==> src/rtl/dmem_lsu_pkg.sv <==
package dmem_lsu_pkg;

  localparam logic [2:0] F3_B  = 3'b000;
  localparam logic [2:0] F3_H  = 3'b001;
  localparam logic [2:0] F3_W  = 3'b010;
  localparam logic [2:0] F3_BU = 3'b100;
  localparam logic [2:0] F3_HU = 3'b101;

  typedef enum logic [2:0] {
    LSU_IDLE,
    LSU_REQ,
    LSU_WAIT,
    LSU_DONE,
    LSU_ERR
  } lsu_state_e;

endpackage

==> src/rtl/dmem_lsu_align.sv <==
module lsu_align
  import dmem_lsu_pkg::*;
#(
  parameter int unsigned DATA_W = 32
) (
  input  logic [2:0]        funct3_i,
  input  logic [1:0]        addr_i,
  input  logic [DATA_W-1:0] wdata_i,
  input  logic [DATA_W-1:0] rdata_i,
  output logic [3:0]        be_o,
  output logic [DATA_W-1:0] wdata_o,
  output logic [DATA_W-1:0] rdata_o,
  output logic              misalign_o
);

  logic [7:0]  lane_b;
  logic [15:0] lane_h;

  always_comb begin
    lane_b     = rdata_i[{addr_i, 3'b000} +: 8];
    lane_h     = rdata_i[{addr_i[1], 4'b0000} +: 16];
    be_o       = '0;
    wdata_o    = wdata_i;
    rdata_o    = '0;
    misalign_o = 1'b0;
    case (funct3_i)
      F3_B: begin
        be_o    = 4'b0001 << addr_i;
        wdata_o = {(DATA_W/8){wdata_i[7:0]}};
        rdata_o = {{(DATA_W-8){lane_b[7]}}, lane_b};
      end
      F3_BU: begin
        be_o    = 4'b0001 << addr_i;
        wdata_o = {(DATA_W/8){wdata_i[7:0]}};
        rdata_o = {{(DATA_W-8){1'b0}}, lane_b};
      end
      F3_H: begin
        misalign_o = addr_i[0];
        be_o       = 4'b0011 << addr_i;
        wdata_o    = {(DATA_W/16){wdata_i[15:0]}};
        rdata_o    = {{(DATA_W-16){lane_h[15]}}, lane_h};
      end
      F3_HU: begin
        misalign_o = addr_i[0];
        be_o       = 4'b0011 << addr_i;
        wdata_o    = {(DATA_W/16){wdata_i[15:0]}};
        rdata_o    = {{(DATA_W-16){1'b0}}, lane_h};
      end
      F3_W: begin
        misalign_o = (addr_i != 2'b00);
        be_o       = '1;
        wdata_o    = wdata_i;
        rdata_o    = rdata_i;
      end
      default: misalign_o = 1'b1;
    endcase
  end

endmodule

==> src/rtl/dmem_lsu.sv <==
module dmem_lsu
  import dmem_lsu_pkg::*;
#(
  parameter int unsigned DATA_W  = 32,
  parameter int unsigned TIMEOUT = 64,
  parameter int unsigned CNT_W   = 7
) (
  input  logic              clk,
  input  logic              rst,
  input  logic              req_valid_i,
  input  logic              req_we_i,
  input  logic [DATA_W-1:0] req_addr_i,
  input  logic [DATA_W-1:0] req_wdata_i,
  input  logic [2:0]        req_funct3_i,
  output logic              stall_o,
  output logic [DATA_W-1:0] load_data_o,
  output logic              done_o,
  output logic              misalign_o,
  output logic              bus_err_o,
  output logic              mem_req_o,
  output logic              mem_we_o,
  output logic [DATA_W-1:0] mem_addr_o,
  output logic [3:0]        mem_be_o,
  output logic [DATA_W-1:0] mem_wdata_o,
  input  logic              mem_gnt_i,
  input  logic              mem_rvalid_i,
  input  logic [DATA_W-1:0] mem_rdata_i
);

  localparam logic [CNT_W-1:0] CNT_LAST = CNT_W'(TIMEOUT - 1);

  lsu_state_e        state_q, state_d;
  logic [CNT_W-1:0]  cnt_q, cnt_d;
  logic              we_q;
  logic [DATA_W-1:0] addr_q;
  logic [2:0]        f3_q;
  logic [3:0]        be_q;
  logic [DATA_W-1:0] wdata_q;
  logic [DATA_W-1:0] ldata_q;

  logic              latch_en;
  logic              load_en;
  logic              expired;

  logic [2:0]        al_f3;
  logic [1:0]        al_addr;
  logic [3:0]        al_be;
  logic [DATA_W-1:0] al_wdata;
  logic [DATA_W-1:0] al_rdata;
  logic              al_mis;

  // One aligner serves both phases: live request fields in IDLE, latched fields afterwards.
  assign al_f3   = (state_q == LSU_IDLE) ? req_funct3_i    : f3_q;
  assign al_addr = (state_q == LSU_IDLE) ? req_addr_i[1:0] : addr_q[1:0];

  lsu_align #(
    .DATA_W(DATA_W)
  ) u_align (
    .funct3_i  (al_f3),
    .addr_i    (al_addr),
    .wdata_i   (req_wdata_i),
    .rdata_i   (mem_rdata_i),
    .be_o      (al_be),
    .wdata_o   (al_wdata),
    .rdata_o   (al_rdata),
    .misalign_o(al_mis)
  );

  assign expired = (cnt_q >= CNT_LAST);

  always_comb begin
    state_d    = state_q;
    cnt_d      = cnt_q;
    latch_en   = 1'b0;
    load_en    = 1'b0;
    stall_o    = 1'b0;
    misalign_o = 1'b0;
    done_o     = 1'b0;
    bus_err_o  = 1'b0;
    mem_req_o  = 1'b0;
    case (state_q)
      LSU_IDLE: begin
        // IDLE outputs are combinational on the request, so keep them low while in reset.
        if (req_valid_i && rst) begin
          if (al_mis) begin
            misalign_o = 1'b1;
          end else begin
            stall_o  = 1'b1;
            latch_en = 1'b1;
            cnt_d    = '0;
            state_d  = LSU_REQ;
          end
        end
      end
      LSU_REQ: begin
        mem_req_o = 1'b1;
        stall_o   = 1'b1;
        if (mem_gnt_i) begin
          cnt_d   = cnt_q + CNT_W'(1);
          state_d = LSU_WAIT;
        end else if (expired) begin
          state_d = LSU_ERR;
        end else begin
          cnt_d = cnt_q + CNT_W'(1);
        end
      end
      LSU_WAIT: begin
        stall_o = 1'b1;
        if (mem_rvalid_i) begin
          load_en = !we_q;
          state_d = LSU_DONE;
        end else if (expired) begin
          state_d = LSU_ERR;
        end else begin
          cnt_d = cnt_q + CNT_W'(1);
        end
      end
      LSU_DONE: begin
        done_o  = 1'b1;
        state_d = LSU_IDLE;
      end
      LSU_ERR: begin
        bus_err_o = 1'b1;
        state_d   = LSU_IDLE;
      end
      default: state_d = LSU_IDLE;
    endcase
  end

  always_ff @(posedge clk or negedge rst) begin
    if (!rst) begin
      state_q <= LSU_IDLE;
      cnt_q   <= '0;
      we_q    <= 1'b0;
      addr_q  <= '0;
      f3_q    <= '0;
      be_q    <= '0;
      wdata_q <= '0;
      ldata_q <= '0;
    end else begin
      state_q <= state_d;
      cnt_q   <= cnt_d;
      if (latch_en) begin
        we_q    <= req_we_i;
        addr_q  <= req_addr_i;
        f3_q    <= req_funct3_i;
        be_q    <= req_we_i ? al_be : 4'b1111;
        wdata_q <= al_wdata;
      end
      if (load_en) begin
        ldata_q <= al_rdata;
      end
    end
  end

  assign mem_we_o    = we_q;
  assign mem_addr_o  = {addr_q[DATA_W-1:2], 2'b00};
  assign mem_be_o    = be_q;
  assign mem_wdata_o = wdata_q;
  assign load_data_o = ldata_q;

endmodule

==> config.mk <==
export PLATFORM = ihp-sg13g2
export DESIGN_NAME = dmem_lsu
export DESIGN_NICKNAME = d
export VERILOG_FILES = /design/src/rtl/dmem_lsu_pkg.sv /design/src/rtl/dmem_lsu_align.sv /design/src/rtl/dmem_lsu.sv
export SDC_FILE = /design/constraint.sdc
export NUM_CORES = 1
export LEC_CHECK = 0
export BUFFER_PORTS_ARGS = -buffer_cell sg13g2_buf_2
export CAP_MARGIN = 20
export CELL_PAD_IN_SITES_DETAIL_PLACEMENT = 1
export CELL_PAD_IN_SITES_GLOBAL_PLACEMENT = 1
export CORE_MARGIN = 18
export CORE_UTILIZATION = 42
export CTS_BUF_LIST = sg13g2_buf_16
export DETAILED_ROUTE_END_ITERATION = 6
export HOLD_SLACK_MARGIN = 0.02
export PLACE_DENSITY_LB_ADDON = 0.1
export REMOVE_ABC_BUFFERS = 1
export SYNTH_ARGS = -nofsm -noshare
export SYNTH_HDL_FRONTEND = slang
export SYNTH_HIERARCHICAL = 1
export SYNTH_SLANG_ARGS = --single-unit
==> constraint.sdc <==
create_clock -name clk -period 2.6 [get_ports clk]
set_input_delay 0.39 -clock clk [delete_from_list [all_inputs] [get_ports clk]]
set_output_delay 0.39 -clock clk [all_outputs]
set_load 0.05 [all_outputs]
==> ihp-sg13g2_excerpts/config.mk <==
# Excerpt of ihp-sg13g2/config.mk
# A value set with ?= is a default, which the design's own settings replace.
export DONT_USE_CELLS += \
sg13g2_lgcp_1 \
sg13g2_sighold \
sg13g2_slgcp_1 \
sg13g2_dfrbp_2
export MIN_ROUTING_LAYER    ?= Metal2
export MAX_ROUTING_LAYER    ?= Metal5
==> ihp-sg13g2_excerpts/tech.lef <==
# Excerpt of ihp-sg13g2/lef/sg13g2_tech.lef
LAYER Metal1
  TYPE ROUTING ;
  DIRECTION HORIZONTAL ;
  PITCH 0.42 ;
  WIDTH 0.16 ;
END Metal1
LAYER Metal2
  TYPE ROUTING ;
  DIRECTION VERTICAL ;
  PITCH 0.48 ;
  WIDTH 0.20 ;
END Metal2
LAYER Metal3
  TYPE ROUTING ;
  DIRECTION HORIZONTAL ;
  PITCH 0.42 ;
  WIDTH 0.20 ;
END Metal3
LAYER Metal4
  TYPE ROUTING ;
  DIRECTION VERTICAL ;
  PITCH 0.48 ;
  WIDTH 0.20 ;
END Metal4
LAYER Metal5
  TYPE ROUTING ;
  DIRECTION HORIZONTAL ;
  PITCH 0.42 ;
  WIDTH 0.20 ;
END Metal5
# Excerpt of ihp-sg13g2/lef/sg13g2_stdcell.lef
SITE CoreSite
  CLASS CORE ;
  SIZE 0.48 BY 3.78 ;
END CoreSite
==> ihp-sg13g2_excerpts/setRC.tcl <==
# Excerpt of ihp-sg13g2/setRC.tcl
# kohm/um and pF/um, for estimates until the routed wires are extracted.
set_layer_rc -layer Metal2 -resistance 2.53519E-03 -capacitance 1.69121E-04
set_layer_rc -layer Metal3 -resistance 1.54329E-03 -capacitance 1.82832E-04
set_layer_rc -layer Metal4 -resistance 6.31424E-04 -capacitance 1.66454E-04
set_layer_rc -layer Metal5 -resistance 6.84051E-04 -capacitance 8.57431E-05
set_wire_rc -signal -resistance 2.07259E-03 -capacitance 1.73072E-04
set_wire_rc -clock -resistance 2.48603E-03 -capacitance 1.44812E-04
==> ihp-sg13g2_excerpts/cells.lib <==
/* An excerpt, not the whole library; the values are those that the flow read. Cells: for some kinds
   of gate, the type with the most total area after synthesis of run 1. Some cells of the worst
   setup path after layout of run 1 are included. Some of that path's arcs have their delay table,
   with only the index points near the path's slews and loads. Everything else is left out. */
/* ihp-sg13g2/lib/sg13g2_stdcell_typ_1p20V_25C.lib */
library (sg13g2_stdcell_typ_1p20V_25C) {
  delay_model : table_lookup;
  capacitive_load_unit (1,pf);
  leakage_power_unit : "1pW";
  time_unit : "1ns";
  voltage_unit : "1V";
  input_threshold_pct_fall : 50;
  input_threshold_pct_rise : 50;
  nom_temperature : 25;
  nom_voltage : 1.2;
  output_threshold_pct_fall : 50;
  output_threshold_pct_rise : 50;
  slew_lower_threshold_pct_fall : 20;
  slew_lower_threshold_pct_rise : 20;
  slew_upper_threshold_pct_fall : 80;
  slew_upper_threshold_pct_rise : 80;
  operating_conditions (sg13g2_stdcell_typ_1p20V_25C) {
    process : 1;
    temperature : 25;
    voltage : 1.2;
  }
  lu_table_template (TIMING_DELAY_7x7ds1) {
    variable_1 : input_net_transition;
    variable_2 : total_output_net_capacitance;
  }
  cell (sg13g2_buf_1) {
    area : 7.2576;
    cell_leakage_power : 110.317;
    pin (X) {
      direction : "output";
      function : "A";
    }
    pin (A) {
      direction : "input";
      capacitance : 0.00226339;
    }
  }
  cell (sg13g2_buf_2) {
    area : 9.072;
    pin (X) {
      direction : "output";
      function : "A";
      timing () {
        related_pin : "A";
        timing_sense : positive_unate;
        timing_type : combinational;
        cell_rise (TIMING_DELAY_7x7ds1) {
          index_1 ("0.0186, 0.0966");
          index_2 ("0.001, 0.0468, 0.078, 0.1296");
          values ( \
            "0.0560683, 0.126202, 0.169967, 0.241918", \
            "0.0935084, 0.164723, 0.20844, 0.280341" \
          );
        }
      }
    }
    pin (A) {
      direction : "input";
      capacitance : 0.00261926;
    }
  }
  cell (sg13g2_dfrbpq_1) {
    area : 48.9888;
    cell_leakage_power : 510.516;
    pin (Q) {
      direction : "output";
      function : "IQ";
    }
    pin (CLK) {
      direction : "input";
      capacitance : 0.00276968;
    }
    pin (D) {
      direction : "input";
      capacitance : 0.00141962;
    }
    pin (RESET_B) {
      direction : "input";
      capacitance : 0.00508666;
    }
    ff (IQ,IQN) {
      clear : "RESET_B'";
      clocked_on : "CLK";
      next_state : "D";
    }
  }
  cell (sg13g2_mux2_1) {
    area : 18.144;
    cell_leakage_power : 246.339;
    pin (X) {
      direction : "output";
      function : "(!S*A0)+(S*A1)";
    }
    pin (A0) {
      direction : "input";
      capacitance : 0.00278055;
    }
    pin (A1) {
      direction : "input";
      capacitance : 0.00288461;
    }
    pin (S) {
      direction : "input";
      capacitance : 0.00505031;
    }
  }
  cell (sg13g2_nand2_1) {
    area : 7.2576;
    pin (Y) {
      direction : "output";
      function : "!(A*B)";
      timing () {
        related_pin : "B";
        timing_sense : negative_unate;
        timing_type : combinational;
        cell_rise (TIMING_DELAY_7x7ds1) {
          index_1 ("0.0186, 0.0966, 0.174");
          index_2 ("0.001, 0.0234");
          values ( \
            "0.0264791, 0.090237", \
            "0.0522366, 0.133473", \
            "0.0659379, 0.1681" \
          );
        }
      }
    }
    pin (A) {
      direction : "input";
      capacitance : 0.00288593;
    }
    pin (B) {
      direction : "input";
      capacitance : 0.00297812;
    }
  }
  cell (sg13g2_nor3_2) {
    area : 16.3296;
    pin (Y) {
      direction : "output";
      function : "!(A+B+C)";
      timing () {
        related_pin : "C";
        timing_sense : negative_unate;
        timing_type : combinational;
        cell_rise (TIMING_DELAY_7x7ds1) {
          index_1 ("0.0186, 0.0966, 0.174, 0.3294");
          index_2 ("0.001, 0.0468");
          values ( \
            "0.0462979, 0.253526", \
            "0.0695274, 0.282839", \
            "0.0837911, 0.313448", \
            "0.103388, 0.372808" \
          );
        }
      }
    }
    pin (A) {
      direction : "input";
      capacitance : 0.00575969;
    }
    pin (B) {
      direction : "input";
      capacitance : 0.0057518;
    }
    pin (C) {
      direction : "input";
      capacitance : 0.00557185;
    }
  }
  cell (sg13g2_or4_1) {
    area : 14.5152;
    pin (X) {
      direction : "output";
      function : "(A+B+C+D)";
      timing () {
        related_pin : "D";
        timing_sense : positive_unate;
        timing_type : combinational;
        cell_fall (TIMING_DELAY_7x7ds1) {
          index_1 ("0.0966, 0.174, 0.3294");
          index_2 ("0.001, 0.0234");
          values ( \
            "0.166576, 0.253652", \
            "0.190548, 0.278023", \
            "0.228767, 0.317814" \
          );
        }
      }
    }
    pin (A) {
      direction : "input";
      capacitance : 0.00258785;
    }
    pin (B) {
      direction : "input";
      capacitance : 0.00249715;
    }
    pin (C) {
      direction : "input";
      capacitance : 0.00246439;
    }
    pin (D) {
      direction : "input";
      capacitance : 0.00238229;
    }
  }
}
# == Yosys cells after proc, flatten, opt, wreduce, memory -nomap -nowiden ==
# Index checks and enable logic that the tools add are counted.
# op_classes
n_addsub,1
magnitude_cmp,1
eq_ne,11
shifts,4
n_mux,31
reduce_logical,11
# op_table
operator,count
one-hot mux 32 bit (5 select lines),1
one-hot mux 32 bit (2 select lines),1
2-to-1 mux 7 bit,5
variable part select 32 x 6 -> 16 bit,1
variable part select 32 x 6 -> 8 bit,1
one-hot mux 7 bit (3 select lines),1
2-to-1 mux 3 bit,6
one-hot mux 4 bit (3 select lines),1
2-to-1 mux 1 bit,11
"equality test 3 x 2 -> 1 bit, second input constant",3
"equality test 3 bit, second input constant",3
one-hot mux 3 bit (3 select lines),1
"adder 7 x 1 -> 7 bit, second input constant",1
"greater-or-equal comparator 7 x 6 -> 1 bit, second input constant",1
"equality test 3 x 1 -> 1 bit, second input constant",2
zero test 3 bit,2
OR reduction 2 bit,3
2-to-1 mux 4 bit,1
"!= test 2 bit, second input constant",2
AND reduction 4 bit,1
"left shift 1 x 2 -> 4 bit, first input constant",1
"left shift 2 x 2 -> 4 bit, first input constant",1
one-hot mux 1 bit (3 select lines),1
nonzero test 3 bit,1
other kinds (7),7
# word_totals
regBits,114
input_bits,105
elab_cells,67

# == Logic depth before layout (Yosys ltp) ==
# Gate-level depths: netlist of run 1.
# logic_depth
ltp_word,8
mapped_depth,14
ltp_nobuf,10

# == By module ==
# The synthesis of run 1 kept the hierarchy.
# modules_own_cells
mod,n_inst,cells_per_inst,area_each_um2,seq_area_each_um2
dmem_lsu,1,353,8757.9,5584.7
lsu_align,1,193,2111.6,0.0

# == Least setup slack after synthesis of run 1 ==
# No wires, ideal clock.
# synth_timing
path_kind,reg2out
startpoint,register state_q[1]
endpoint,output stall_o
t_arrival_ns,1.799
slack_ns,0.411
path_stages_with_launch,13
path_buffers,4
path_cell_list,dfrbpq_1 -> buf_2 -> nor3_2 -> mux2_1 -> buf_8 -> buf_2 -> or3_1 -> a21oi_1 -> nor2_1 -> nand3b_1 -> or4_1 -> buf_4 -> nand2_1
# synth_via
elab_cells_between_ends,18
classes_between,6 x eq/ne; 6 x mux; 6 x reduce/logical
# synth_lines
item,line,source
"start, declared",dmem_lsu.sv:32,"lsu_state_e state_q, state_d;"
"start signal, assigned",dmem_lsu.sv:141,state_q <= state_d;
zero test 3 bit,dmem_lsu.sv:54,assign al_addr = (state_q == LSU_IDLE) ? req_addr_i[1:0] : addr_q[1:0];
2-to-1 mux 2 bit,dmem_lsu.sv:54,
named net al_addr[1],dmem_lsu.sv:46,logic [1:0] al_addr;
nonzero test 2 bit,dmem_lsu_align.sv:50,misalign_o = (addr_i != 2'b00);
one-hot mux 1 bit (3 select lines),dmem_lsu_align.sv:26,case (funct3_i)
named net al_mis,dmem_lsu.sv:50,logic al_mis;
2-to-1 mux 1 bit,dmem_lsu.sv:85,if (al_mis) begin
2-to-1 mux 1 bit,dmem_lsu.sv:84,if (req_valid_i && rst) begin
one-hot mux 1 bit (2 select lines),dmem_lsu.sv:81,case (state_q)
"end, declared",dmem_lsu.sv:15,"output logic stall_o,"
# The timed path passes the listed nets, and every way through them passes these cells.

# == Worst setup path in the final report of run 1 ==
# layout_timing
startpoint,register state_q[1]
endpoint,output stall_o
# layout_via
elab_cells_between_ends,18
classes_between,6 x eq/ne; 6 x mux; 6 x reduce/logical
# layout_lines
item,line
zero test 3 bit *,dmem_lsu.sv:54
2-to-1 mux 2 bit *,dmem_lsu.sv:54
named net al_addr[0],dmem_lsu.sv:46
nonzero test 2 bit,dmem_lsu_align.sv:50
one-hot mux 1 bit (3 select lines) *,dmem_lsu_align.sv:26
named net al_mis,dmem_lsu.sv:50
2-to-1 mux 1 bit *,dmem_lsu.sv:85
2-to-1 mux 1 bit *,dmem_lsu.sv:84
one-hot mux 1 bit (2 select lines) *,dmem_lsu.sv:81
# The timed path passes the listed nets; every way through them passes the cells marked *.

# == The excerpt's cells in the synthesized netlist of run 1 ==
# synth_cell_usage
lib_cell,count,total_area_um2
dfrbpq_1,114,5584.7
mux2_1,125,2268.0
buf_1,45,326.6
nand2_1,34,246.8
buf_2,15,136.1
or4_1,2,29.0
nor3_2,1,16.3
types not in the excerpt (29),210,2262.0
all cells,546,10869.5

# == Cell delays on the worst setup path of the routed design of run 1 ==
# Extracted parasitics: loads include the wires, and delays are computed at the effective capacitance, not at the whole load.
# layout_path_start
path_kind,reg2out
launch_clk_at_ns,0.2779
# layout_arcs
lib_cell,arc,edge_in_out,wire_delay_in_ns,in_slew_ns,load_cap_pF,cell_delay_ns,out_arrival_ns
dfrbpq_1,CLK->Q,rise->fall,0.0000,0.0189,0.0367,0.2384,0.5163
nor3_2,C->Y,fall->rise,0.0004,0.1175,0.0411,0.2637,0.7803
mux2_1,S->X,rise->fall,0.0007,0.2877,0.0334,0.3046,1.0856
or3_1,B->X,fall->fall,0.0003,0.1193,0.0034,0.1704,1.2563
a21oi_1,A2->Y,fall->rise,0.0000,0.0356,0.0033,0.0747,1.3310
nor2_1,B->Y,rise->fall,0.0000,0.0615,0.0072,0.0516,1.3826
nand3b_1,A_N->Y,fall->fall,0.0001,0.0464,0.0168,0.1846,1.5673
or4_1,D->X,fall->fall,0.0002,0.1638,0.0212,0.2659,1.8334
nand2_1,B->Y,fall->rise,0.0002,0.1052,0.0044,0.0664,1.9001
buf_2,A->X,rise->rise,0.0000,0.0472,0.0528,0.1482,2.0484
# layout_path_end
t_arrival_ns,2.0491
required_ns,2.2100
slack_ns,0.1609

==> qor.txt, run 1 <==
switching share of power: 32.19%
HP Start: cnt_q[2]$_DFFE_PN0P_
failing checks: max-fanout violations
P per Cell Area: 763.4 nW/µm²
Final Hold Viols: 0
CP Max Fanout: 8
fillers: 1579
status: finished, violations left
max-fanout violation count: 1
Synth Instances: 546
Crit Path Category: register to output port
worst r2r dst: addr_q[10]$_DFFE_PN0P_
Place WS: 0.3873 ns
worst path cell trace: nor3_2 -> mux2_1 -> or3_1 -> a21oi_1 -> nor2_1 -> nand3b_1 -> or4_1 -> nand2_1 -> buf_2
Critical Path Slowest Stage Cell: mux2_1
Final HPWL DP: 21.22 mm
via total after detailed routing: 4830
worst setup margin: 0.1609 ns
Starting Density: 42.71%
total grt overflow: 0
syn_area_per_cell: 19.91 µm²
fin nets: 900
Leak: 723.9 nW
Routed WL: 27.42 mm
part of the power in the clock network: 32.0%
die width: 196.9 µm
sequential area share after synthesis: 51.38%
Rows: 42
initial antenna violation count: 0
CP peak stage delay: 0.30 ns
total die area: 38760 µm²
DRC: 0
Synth Flop Type: dfrbpq_1
Metal3 WL post-DR: 12.60 mm
Tcrit/Tclk final: 93.81%
Final Util: 58.15%
TritonCTS buffer count: 49
share of cells above drive strength 1: 37.05%
max-cap viol count: 0
vias in the first global route: 5357
Pint: 7.661 mW
largest net degree at the start of global routing: 17
Area after DPL: 12500 µm²
Port-buffer cells: 208
Hold EP: cnt_q[2]$_DFFE_PN0P_
Critical R2R Launch: state_q[1]$_DFFE_PN0P_
Gate power share: 34.7%
Post-CTS Hold Fix Bufs: 0
Sink Count: 114
Max H-tree Level: 5
Least-Margin Pin Slew: 0.6426 ns
drt first-iter violations: 201
CTS tree: built
CP Data Arrival Time: 2.05 ns
Ant. Diodes: 0
Tightest Hold Check Type: register to register
Synth cell types: 36
delay-heaviest family, CP: simple AND/OR/NAND/NOR gates
drt first pass iters: 4
Post-Place Cells: 744
Metal2 WL: 14.48 mm
top sig layer: Metal4
Post-Layout Cell Count: 807
Switch Pwr: 3.637 mW
clock root buffer: buf_16
routed len/inst: 33.98 µm
CTS clk-pin slew, worst paths: 0.02 ns
Yosys Warn Count: 4
RSZ-0062 raised after global routing: false
num ports: 211
Setup Fix Bufs, Post-CTS: 0
Setup Skew: 0.007621 ns
Reg power frac: 33.3%
clk buf depth: 3
CTS resizes: 0
Slew headroom: 74.37%
tapcell count: 0
Worst Hold Depth: 2
FF-to-FF setup slack: 0.37 ns
clock period minus worst slack: 2.439 ns
Worst-Skew Late Latency: 0.28 ns
pins over their slew limit: 0
Post-DRT Antenna Nets: 0
Peak VDD IR: 12320 µV
Area Overhead vs Synth: 36.15%
Total Routing Usage GR: 9.287%
Worst setup SP type: register
Die H: 196.9 µm
synthesized flop and latch total: 114
first-pass GRT wire length: 40.59 mm
vias per cell: 5.985
crit end category: output port
post-route cell area: 14800 µm²
fmax: 410.0 MHz
Worst EP required: 2.21 ns
Metal4 Routed Length: 341 µm
Reg2Reg Depth: 11
mapped cell area: 10870 µm²
CP bufs+invs: 1
final setup fails: 0
Power Total: 11.30 mW
RD Place Congestion: 0.5802
core area: 25450 µm²
==> worst max-delay path by stage <==
stage / start / endpoint / slack (ns) / cells after the start
detailed placement: state_q[1]$_DFFE_PN0P_ / addr_q[15]$_DFFE_PN0P_ / 0.39 / 11
floorplan: state_q[0]$_DFFE_PN0P_ / addr_q[10]$_DFFE_PN0P_ / -1.64 / 7
global placement: state_q[1]$_DFFE_PN0P_ / addr_q[24]$_DFFE_PN0P_ / 0.48 / 11
finish: state_q[1]$_DFFE_PN0P_ / stall_o / 0.16 / 9
global route: state_q[1]$_DFFE_PN0P_ / stall_o / 0.03 / 9
CTS: state_q[1]$_DFFE_PN0P_ / stall_o / 0.16 / 9
==> flip-flops by register name (all words and copies together) (netlist names) <==
register     flops
mem_be_o         4
cnt_q            7
f3_q             3
mem_we_o         1
mem_wdata_o     32
state_q          3
load_data_o     32
addr_q          32
==> power groups by stage <==
stage	sequential, mW	combinational, mW	clock, mW
floorplan	4.81	1.72	0
global placement	3.76	3.84	0
detailed placement	3.77	3.91	0
CTS	3.77	3.95	3.64
global route	3.83	4.17	3.74
finish	3.76	3.92	3.62
==> cell families (layout without fill, tap and decap cells) <==
group | after synthesis | count (layout) | share of synthesized area, %
mux | 131 | 131 | 21.97
simple gates | 123 | 123 | 10.38
other cells | 1 | 2 | 0.06677
buf+inv | 92 | 352 | 7.996
compound gates | 85 | 85 | 8.208
flops | 114 | 114 | 51.38
==> cell usage after synthesis (all sizes together), types with 9 or more instances <==
cell type,n,area [µm²]
mux2,131,2388
dfrbpq,114,5585
buf,75,774.7
nand2,43,344.7
a21oi,36,381.0
o21ai,24,217.7
nor2,18,141.5
inv,17,94.35
nor2b,17,165.1
a22oi,14,151.9
nand3,14,127.0
a21o,10,127.0
nor3,9,88.91
==> through the flow <==
step | setup TNS [ns] | hold WS, ns
floorplan | -114.23 | 0.2707
global placement | 0 | 0.2950
detailed placement | 0 | 0.2896
CTS | 0 | 0.2715
global route | 0 | 0.2750
finish | 0 | 0.2929
==> layout make-up <==
type | count | area, µm² | share of cell area [%]
Multi-Input combinational cell | 339 | 4409 | 29.79
Sequential cell | 114 | 5585 | 37.73
Tie cell | 2 | 14.52 | 0.09808
Inverter | 17 | 94.35 | 0.6375
Clock buffer | 49 | 2223 | 15.02
Clock inverter | 14 | 76.20 | 0.5149
Timing Repair Buffer | 272 | 2399 | 16.21
==> cell usage in the layout, fill, tap and decap left out, types with 2 or more instances in the layout <==
master	synthesis	layout
buf_2	15	212
mux2_1	125	125
dfrbpq_1	114	114
buf_1	45	57
buf_16	1	49
nand2_1	34	34
inv_1	16	30
a21oi_1	26	26
o21ai_1	24	24
nor2_1	15	15
nor2b_1	14	14
a22oi_1	14	14
nand3_1	14	14
a21o_1	10	10
a21oi_2	10	10
nand2_2	9	9
nor3_1	8	8
mux2_2	6	6
and3_1	4	4
nand2b_1	3	3
nor2b_2	3	3
nor2_2	3	3
nand4_1	3	3
and2_1	3	3
nand3b_1	2	2
or4_1	2	2
tielo	1	2
buf_8	7	2
or2_1	2	2
==> routing by layer <==
metal | up-vias | global-route usage, %
Metal1 | 2461 | -
Metal2 | 2326 | 22.63
Metal3 | 43 | 15.27
Metal4 | 0 | 0.06893
Metal5 | - | 0
==> worst reg2reg max path, stage by stage, from the launching register on <==
cell and delay [ns]:
dfrbpq_1 0.24, nor3_2 0.26, mux2_1 0.31, or3_1 0.17, a21oi_1 0.07, nor2_1 0.05, nand3b_1 0.18, nor4_2 0.16
buf_8 0.13, buf_1 0.16, buf_2 0.19, mux2_1 0.19
No activity file was read; power rests on OpenSTA's default activity.
==> inputs of run 2 (changes only) <==
==> constraint.sdc (replaced) <==
create_clock -name clk -period 2.6 [get_ports clk]
set_input_delay 0.52 -clock clk [delete_from_list [all_inputs] [get_ports clk]]
set_output_delay 0.52 -clock clk [all_outputs]
set_load 0.05 [all_outputs]
==> run 2 against run 1 <==
Sequential power about the same. Largest power group unchanged. First-iteration DRC count up 27%. Maximum frequency up 2.2%. Via count down 0.79%. Total power up 0.25%. The run still ends with max-fanout violations unresolved. Non-clock buffer count up 5. Global-route usage up 0.28 points. Worst hold slack better by 0.0085 ns. Combinational power about the same. Count of clock-buffer cells in the layout unchanged.
==> qor.txt, run 2 (same netlist as run 1, synthesis figures left out) <==
Switch Pwr: 3.645 mW (+0.23%)
Least-Margin Pin Slew: 0.5357 ns (-0.1069 ns)
Port-buffer cells: 208 (unchanged)
Leak: 726.8 nW (+0.41%)
fillers: 1556 (-1.5%)
crit end category: output port
Worst-Skew Late Latency: 0.29 ns (about the same)
CP Data Arrival Time: 1.87 ns (-0.18 ns)
P per Cell Area: 763.6 nW/µm² (about the same)
drt first-iter violations: 256 (+27%)
total die area: 38760 µm² (unchanged)
max-fanout violation count: 1 (unchanged)
tapcell count: 0 (unchanged)
Ant. Diodes: 0 (unchanged)
Max H-tree Level: 5 (unchanged)
Pint: 7.681 mW (+0.26%)
status: finished, violations left
core area: 25450 µm² (unchanged)
most frequent cells in the layout: 215 x buf_2, 125 x mux2_1, 114 x dfrbpq_1, 60 x buf_1, 49 x buf_16
Final Hold Viols: 0 (unchanged)
first-pass GRT wire length: 41.54 mm (+2.3%)
pins over their slew limit: 0 (unchanged)
Crit Path Category: register to output port
Die H: 196.9 µm (unchanged)
DRC: 0 (unchanged)
clk buf depth: 3 (unchanged)
Tcrit/Tclk final: 91.80% (-2.0 points)
TritonCTS buffer count: 49 (unchanged)
Setup Skew: 0.007007 ns (-0.0006140 ns)
CP Max Fanout: 7 (-1)
Worst EP required: 2.08 ns (-0.13 ns)
share of cells above drive strength 1: 37.07% (about the same)
Post-DRT Antenna Nets: 0 (unchanged)
footprint of the multi-input gates: 4409 µm² (unchanged)
CTS clk-pin slew, worst paths: 0.02 ns (about the same)
Rows: 42 (unchanged)
vias in the first global route: 5536 (+3.3%)
part of the power in the clock network: 32.0% (about the same)
RSZ-0062 raised after global routing: false
RD Place Congestion: 0.5812 (+0.17%)
Tightest Hold Check Type: register to register
setup TNS: 0 ns (unchanged)
Area Overhead vs Synth: 36.47%
Slew headroom: 78.63% (+4.3 points)
switching share of power: 32.18% (about the same)
via total after detailed routing: 4792 (-0.79%)
Final HPWL DP: 21.47 mm (+1.2%)
register area: 5585 µm² (unchanged)
max-cap viol count: 0 (unchanged)
routed len/inst: 34.15 µm (+0.52%)
Starting Density: 42.71% (unchanged)
drt first pass iters: 4 (unchanged)
clock root buffer: buf_16
final setup fails: 0 (unchanged)
fin nets: 905 (+0.56%)
vias per cell: 5.901 (-1.4%)
CTS tree: built
Power Total: 11.33 mW (+0.25%)
failing checks: max-fanout violations
Sink Count: 114 (unchanged)
Post-CTS Hold Fix Bufs: 0 (unchanged)
Routed WL: 27.73 mm (+1.1%)
fmax: 419.0 MHz (+2.2%)
clock period minus worst slack: 2.387 ns (-0.05242 ns)
die width: 196.9 µm (unchanged)
largest net degree at the start of global routing: 17 (unchanged)
CTS resizes: 0 (unchanged)
total grt overflow: 0 (unchanged)
Total Routing Usage GR: 9.568% (+0.28 points)
commonest non-fill, non-tap cell in the layout: buf_2
num ports: 211 (unchanged)
Peak VDD IR: 6678 µV (-46%)
Reg power frac: 33.2% (about the same)
Gate power share: 34.8% (about the same)
initial antenna violation count: 0 (unchanged)
Worst setup SP type: register
run 2: routing by layer:
metal | track usage, % | vias up | routed length (µm)
Metal5 | 0 | - | 0
Metal4 | 0.2183 | 0 | 365
Metal3 | 15.51 | 45 | 12590
Metal1 | - | 2474 | -
Metal2 | 23.46 | 2273 | 14780
run 2: area by class of cell:
cell class              count  share of cell area [%]
repair buffers            277                   16.40
clock inverters            14                  0.5137
tie cells                   2                 0.09785
clock buffers              49                   14.98
flip-flops and latches    114                   37.65
multi-input cells         339                   29.72
inverters                  17                  0.6360
run 2: worst paths after layout:
kind                                   startpoint                     end  slack (ns)  depth (start not counted)
min in group asynchronous                     rst    cnt_q[4]$_DFFE_PN0P_        0.48                          1
hold reg to reg              cnt_q[2]$_DFFE_PN0P_    cnt_q[2]$_DFFE_PN0P_        0.30                          2
max in group asynchronous                     rst   addr_q[2]$_DFFE_PN0P_        1.10                          5
hold / removal               cnt_q[2]$_DFFE_PN0P_    cnt_q[2]$_DFFE_PN0P_        0.30                          2
setup reg to reg           state_q[1]$_DFFE_PN0P_  addr_q[20]$_DFFE_PN0P_        0.54                         12
setup / recovery           state_q[1]$_DFFE_PN0P_                 stall_o        0.21                         10
run 2: metrics by stage:
step           instance area (µm²)  utilization (%)  hold slack, ns  setup slack [ns]  std cells
3_3_place_gp                 12500            49.13          0.2887            0.4243        747
6_report                     14830            58.28          0.3014            0.2133        812
5_1_grt                      14830            58.28          0.3206           0.05037        812
4_1_cts                      14800            58.16          0.3036           0.08459        810
2_1_floorplan                10100                -          0.2707            -1.643        472
3_5_place_dp                 12500            49.13          0.2983            0.4037        747
run 2: what timing repair did:
| action | in CTS | in global routing |
|---|---|---|
| setup buffers | 0 | 2 |
| setup endpoints to repair | 0 | 1 |
| endpoints found under the hold margin | 0 | 0 |
run 2: worst max-delay path, stage by stage, from the launching register on:
cell and delay (ns):
dfrbpq_1 0.23, nor3_2 0.18, buf_8 0.12, mux2_1 0.18, or3_1 0.16, a21oi_1 0.08
nor2_1 0.06, nand3b_1 0.17, or4_1 0.21, nand2_1 0.05, buf_2 0.15
run 2: power by group through the flow:
stage / Sequential [mW] / Combinational (mW) / Clock (mW)
after floorplan: 4.81 / 1.72 / 0
after CTS: 3.77 / 3.96 / 3.65
after global placement: 3.75 / 3.86 / 0
after global routing: 3.83 / 4.22 / 3.75
final: 3.76 / 3.94 / 3.62
after detailed placement: 3.77 / 3.91 / 0
==> inputs of run 3 (changes only) <==
--- a/config.mk
+++ b/config.mk
@@ -9,7 +9,7 @@
 export CAP_MARGIN = 20
 export CELL_PAD_IN_SITES_DETAIL_PLACEMENT = 1
 export CELL_PAD_IN_SITES_GLOBAL_PLACEMENT = 1
-export CORE_MARGIN = 18
+export CORE_MARGIN = 35
 export CORE_UTILIZATION = 42
 export CTS_BUF_LIST = sg13g2_buf_16
 export DETAILED_ROUTE_END_ITERATION = 6
==> run 3 against run 2 <==
The flow still finishes with violations (max-fanout violations). Cell count up 0.25%. Via count up 2.7%. First-iteration DRC count decreased by 31%. Total power rose by 0.80%. Core utilization grew 1.3 points. Sequential share of layout area barely moved. Combinational power up 3%. Final area is essentially flat. Clock power about the same. Largest cell class unchanged. Largest power group unchanged.
==> qor.txt, run 3 (same netlist as run 1, synthesis figures left out) <==
Slew headroom: 74.94% (-3.7 points)
Worst-Skew Late Latency: 0.28 ns (about the same)
fmax: 412.2 MHz (-1.6%)
clk buf depth: 3 (unchanged)
Final Hold Viols: 0 (unchanged)
num ports: 211 (unchanged)
initial antenna violation count: 0 (unchanged)
max-cap viol count: 0 (unchanged)
via total after detailed routing: 4920 (+2.7%)
vias per cell: 6.044 (+2.4%)
Tightest Hold Check Type: register to register
CP peak stage delay: 0.26 ns (+0.03 ns)
P per Cell Area: 769.1 nW/µm² (+0.72%)
RD Place Congestion: 0.5938 (+2.2%)
Post-DRT Antenna Nets: 0 (unchanged)
core area: 24920 µm² (-2.1%)
Area Overhead vs Synth: 36.57% (about the same)
post-route cell area: 14850 µm² (about the same)
Port-buffer cells: 208 (unchanged)
Routed WL: 31.55 mm (+14%)
Tcrit/Tclk final: 93.32% (+1.5 points)
Worst EP required: 2.08 ns (about the same)
most frequent cells in the layout: 212 x buf_2, 124 x mux2_1, 114 x dfrbpq_1, 65 x buf_1, 49 x buf_16
tapcell count: 0 (unchanged)
Least-Margin Pin Slew: 0.6283 ns (+0.09259 ns)
drt first-iter violations: 176 (-31%)
CTS tree: built
die width: 230.9 µm (+17%)
Die H: 230.9 µm (+17%)
worst path cell trace: nor3_2 -> mux2_1 -> or3_1 -> a21oi_1 -> nor2_1 -> nand3b_1 -> or4_1 -> nand2_1 -> buf_2
clock period minus worst slack: 2.426 ns (+0.03952 ns)
Leak: 694.7 nW (-4.4%)
Setup Skew: 0.007335 ns (+0.0003271 ns)
Total Routing Usage GR: 7.682% (-1.9 points)
Worst setup SP type: register
routed len/inst: 38.76 µm (+13%)
Sink Count: 114 (unchanged)
Final HPWL DP: 24.72 mm (+15%)
status: finished, violations left
CP Max Fanout: 6 (-1)
crit end category: output port
Area after DPL: 12480 µm² (-0.16%)
commonest non-fill, non-tap cell in the layout: buf_2
drt first pass iters: 4 (unchanged)
first-pass GRT wire length: 45.32 mm (+9.1%)
DRC: 0 (unchanged)
vias in the first global route: 5415 (-2.2%)
final setup fails: 0 (unchanged)
Crit Path Category: register to output port
failing checks: max-fanout violations
Power Total: 11.42 mW (+0.80%)
CP Data Arrival Time: 1.91 ns (+0.04 ns)
TritonCTS buffer count: 49 (unchanged)
Min Hold Slack: 0.2986 ns (-0.002806 ns)
share of cells above drive strength 1: 36.73% (-0.34 points)
Rows: 41 (-2.4%)
pins over their slew limit: 0 (unchanged)
largest net degree at the start of global routing: 17 (unchanged)
fin nets: 907 (+0.22%)
total grt overflow: 0 (unchanged)
Critical Path Slowest Stage Cell: mux2_1
Starting Density: 43.62% (+0.91 points)
max-fanout violation count: 1 (unchanged)
CTS clk-pin slew, worst paths: 0.02 ns (about the same)
Peak VDD IR: 17280 µV (+160%)
Max H-tree Level: 5 (unchanged)
total die area: 53300 µm² (+38%)
clock root buffer: buf_16
Post-CTS Hold Fix Bufs: 0 (unchanged)
Ant. Diodes: 0 (unchanged)
-- run 3: power breakdown --
part	switching (mW)	total [mW]	internal [mW]
combinational	2.56	4.05	1.49
sequential	0.285	3.75	3.46
clock	0.883	3.62	2.74
-- run 3: critical path: cells and delay by family, from the launching register on --
family                 cells  cell delay [ns]
and+or+nand+nor            6             0.91
DFF                        1             0.23
muxes                      1             0.26
AOI/OAI and AO/OA          1             0.08
buffers and inverters      1             0.15
-- run 3: final timing paths --
path,start,to,slack (ns),cells after the start
worst max-delay path,state_q[1]$_DFFE_PN0P_,stall_o,0.17,9
worst min-delay path,cnt_q[2]$_DFFE_PN0P_,cnt_q[2]$_DFFE_PN0P_,0.30,2
worst max register to register,state_q[1]$_DFFE_PN0P_,mem_wdata_o[20]$_DFFE_PN0P_,0.37,10
worst min register to register,cnt_q[2]$_DFFE_PN0P_,cnt_q[2]$_DFFE_PN0P_,0.30,2
max in group asynchronous,rst,addr_q[19]$_DFFE_PN0P_,0.90,6
min in group asynchronous,rst,state_q[1]$_DFFE_PN0P_,0.47,1
-- run 3: final cells by class --
cell class	instances	area (µm²)
Multi-Input combinational cell	339	4411
Tie cell	2	14.52
Sequential cell	114	5585
Clock buffer	49	2223
Timing Repair Buffer	279	2442
Clock inverter	14	76.20
Fill cell	1519	10080
Inverter	17	94.35
-- run 3: metrics by stage --
stage | util (%) | std cells | setup WS, ns | setup TNS, ns
after floorplan | - | 472 | -1.643 | -114.23
after global placement | 50.10 | 743 | 0.3456 | 0
after detailed placement | 50.10 | 743 | 0.3314 | 0
after CTS | 59.32 | 806 | 0.02850 | 0
after global routing | 59.57 | 814 | -0.001262 | -0.001262
final | 59.57 | 814 | 0.1738 | 0
-- run 3: layer usage --
layer   share of wire, %  track usage [%]  wire [µm]
Metal2                55            19.08      17210
Metal3                44            12.32      13960
Metal4               1.2                0        375
Metal5             0.035                0         11
-- run 3: what timing repair did --
| action | 4_1_cts | 5_1_grt |
|---|---|---|
| gates resized for setup | 0 | 1 |
| setup buffers | 0 | 8 |
| endpoints found under the setup margin | 0 | 1 |
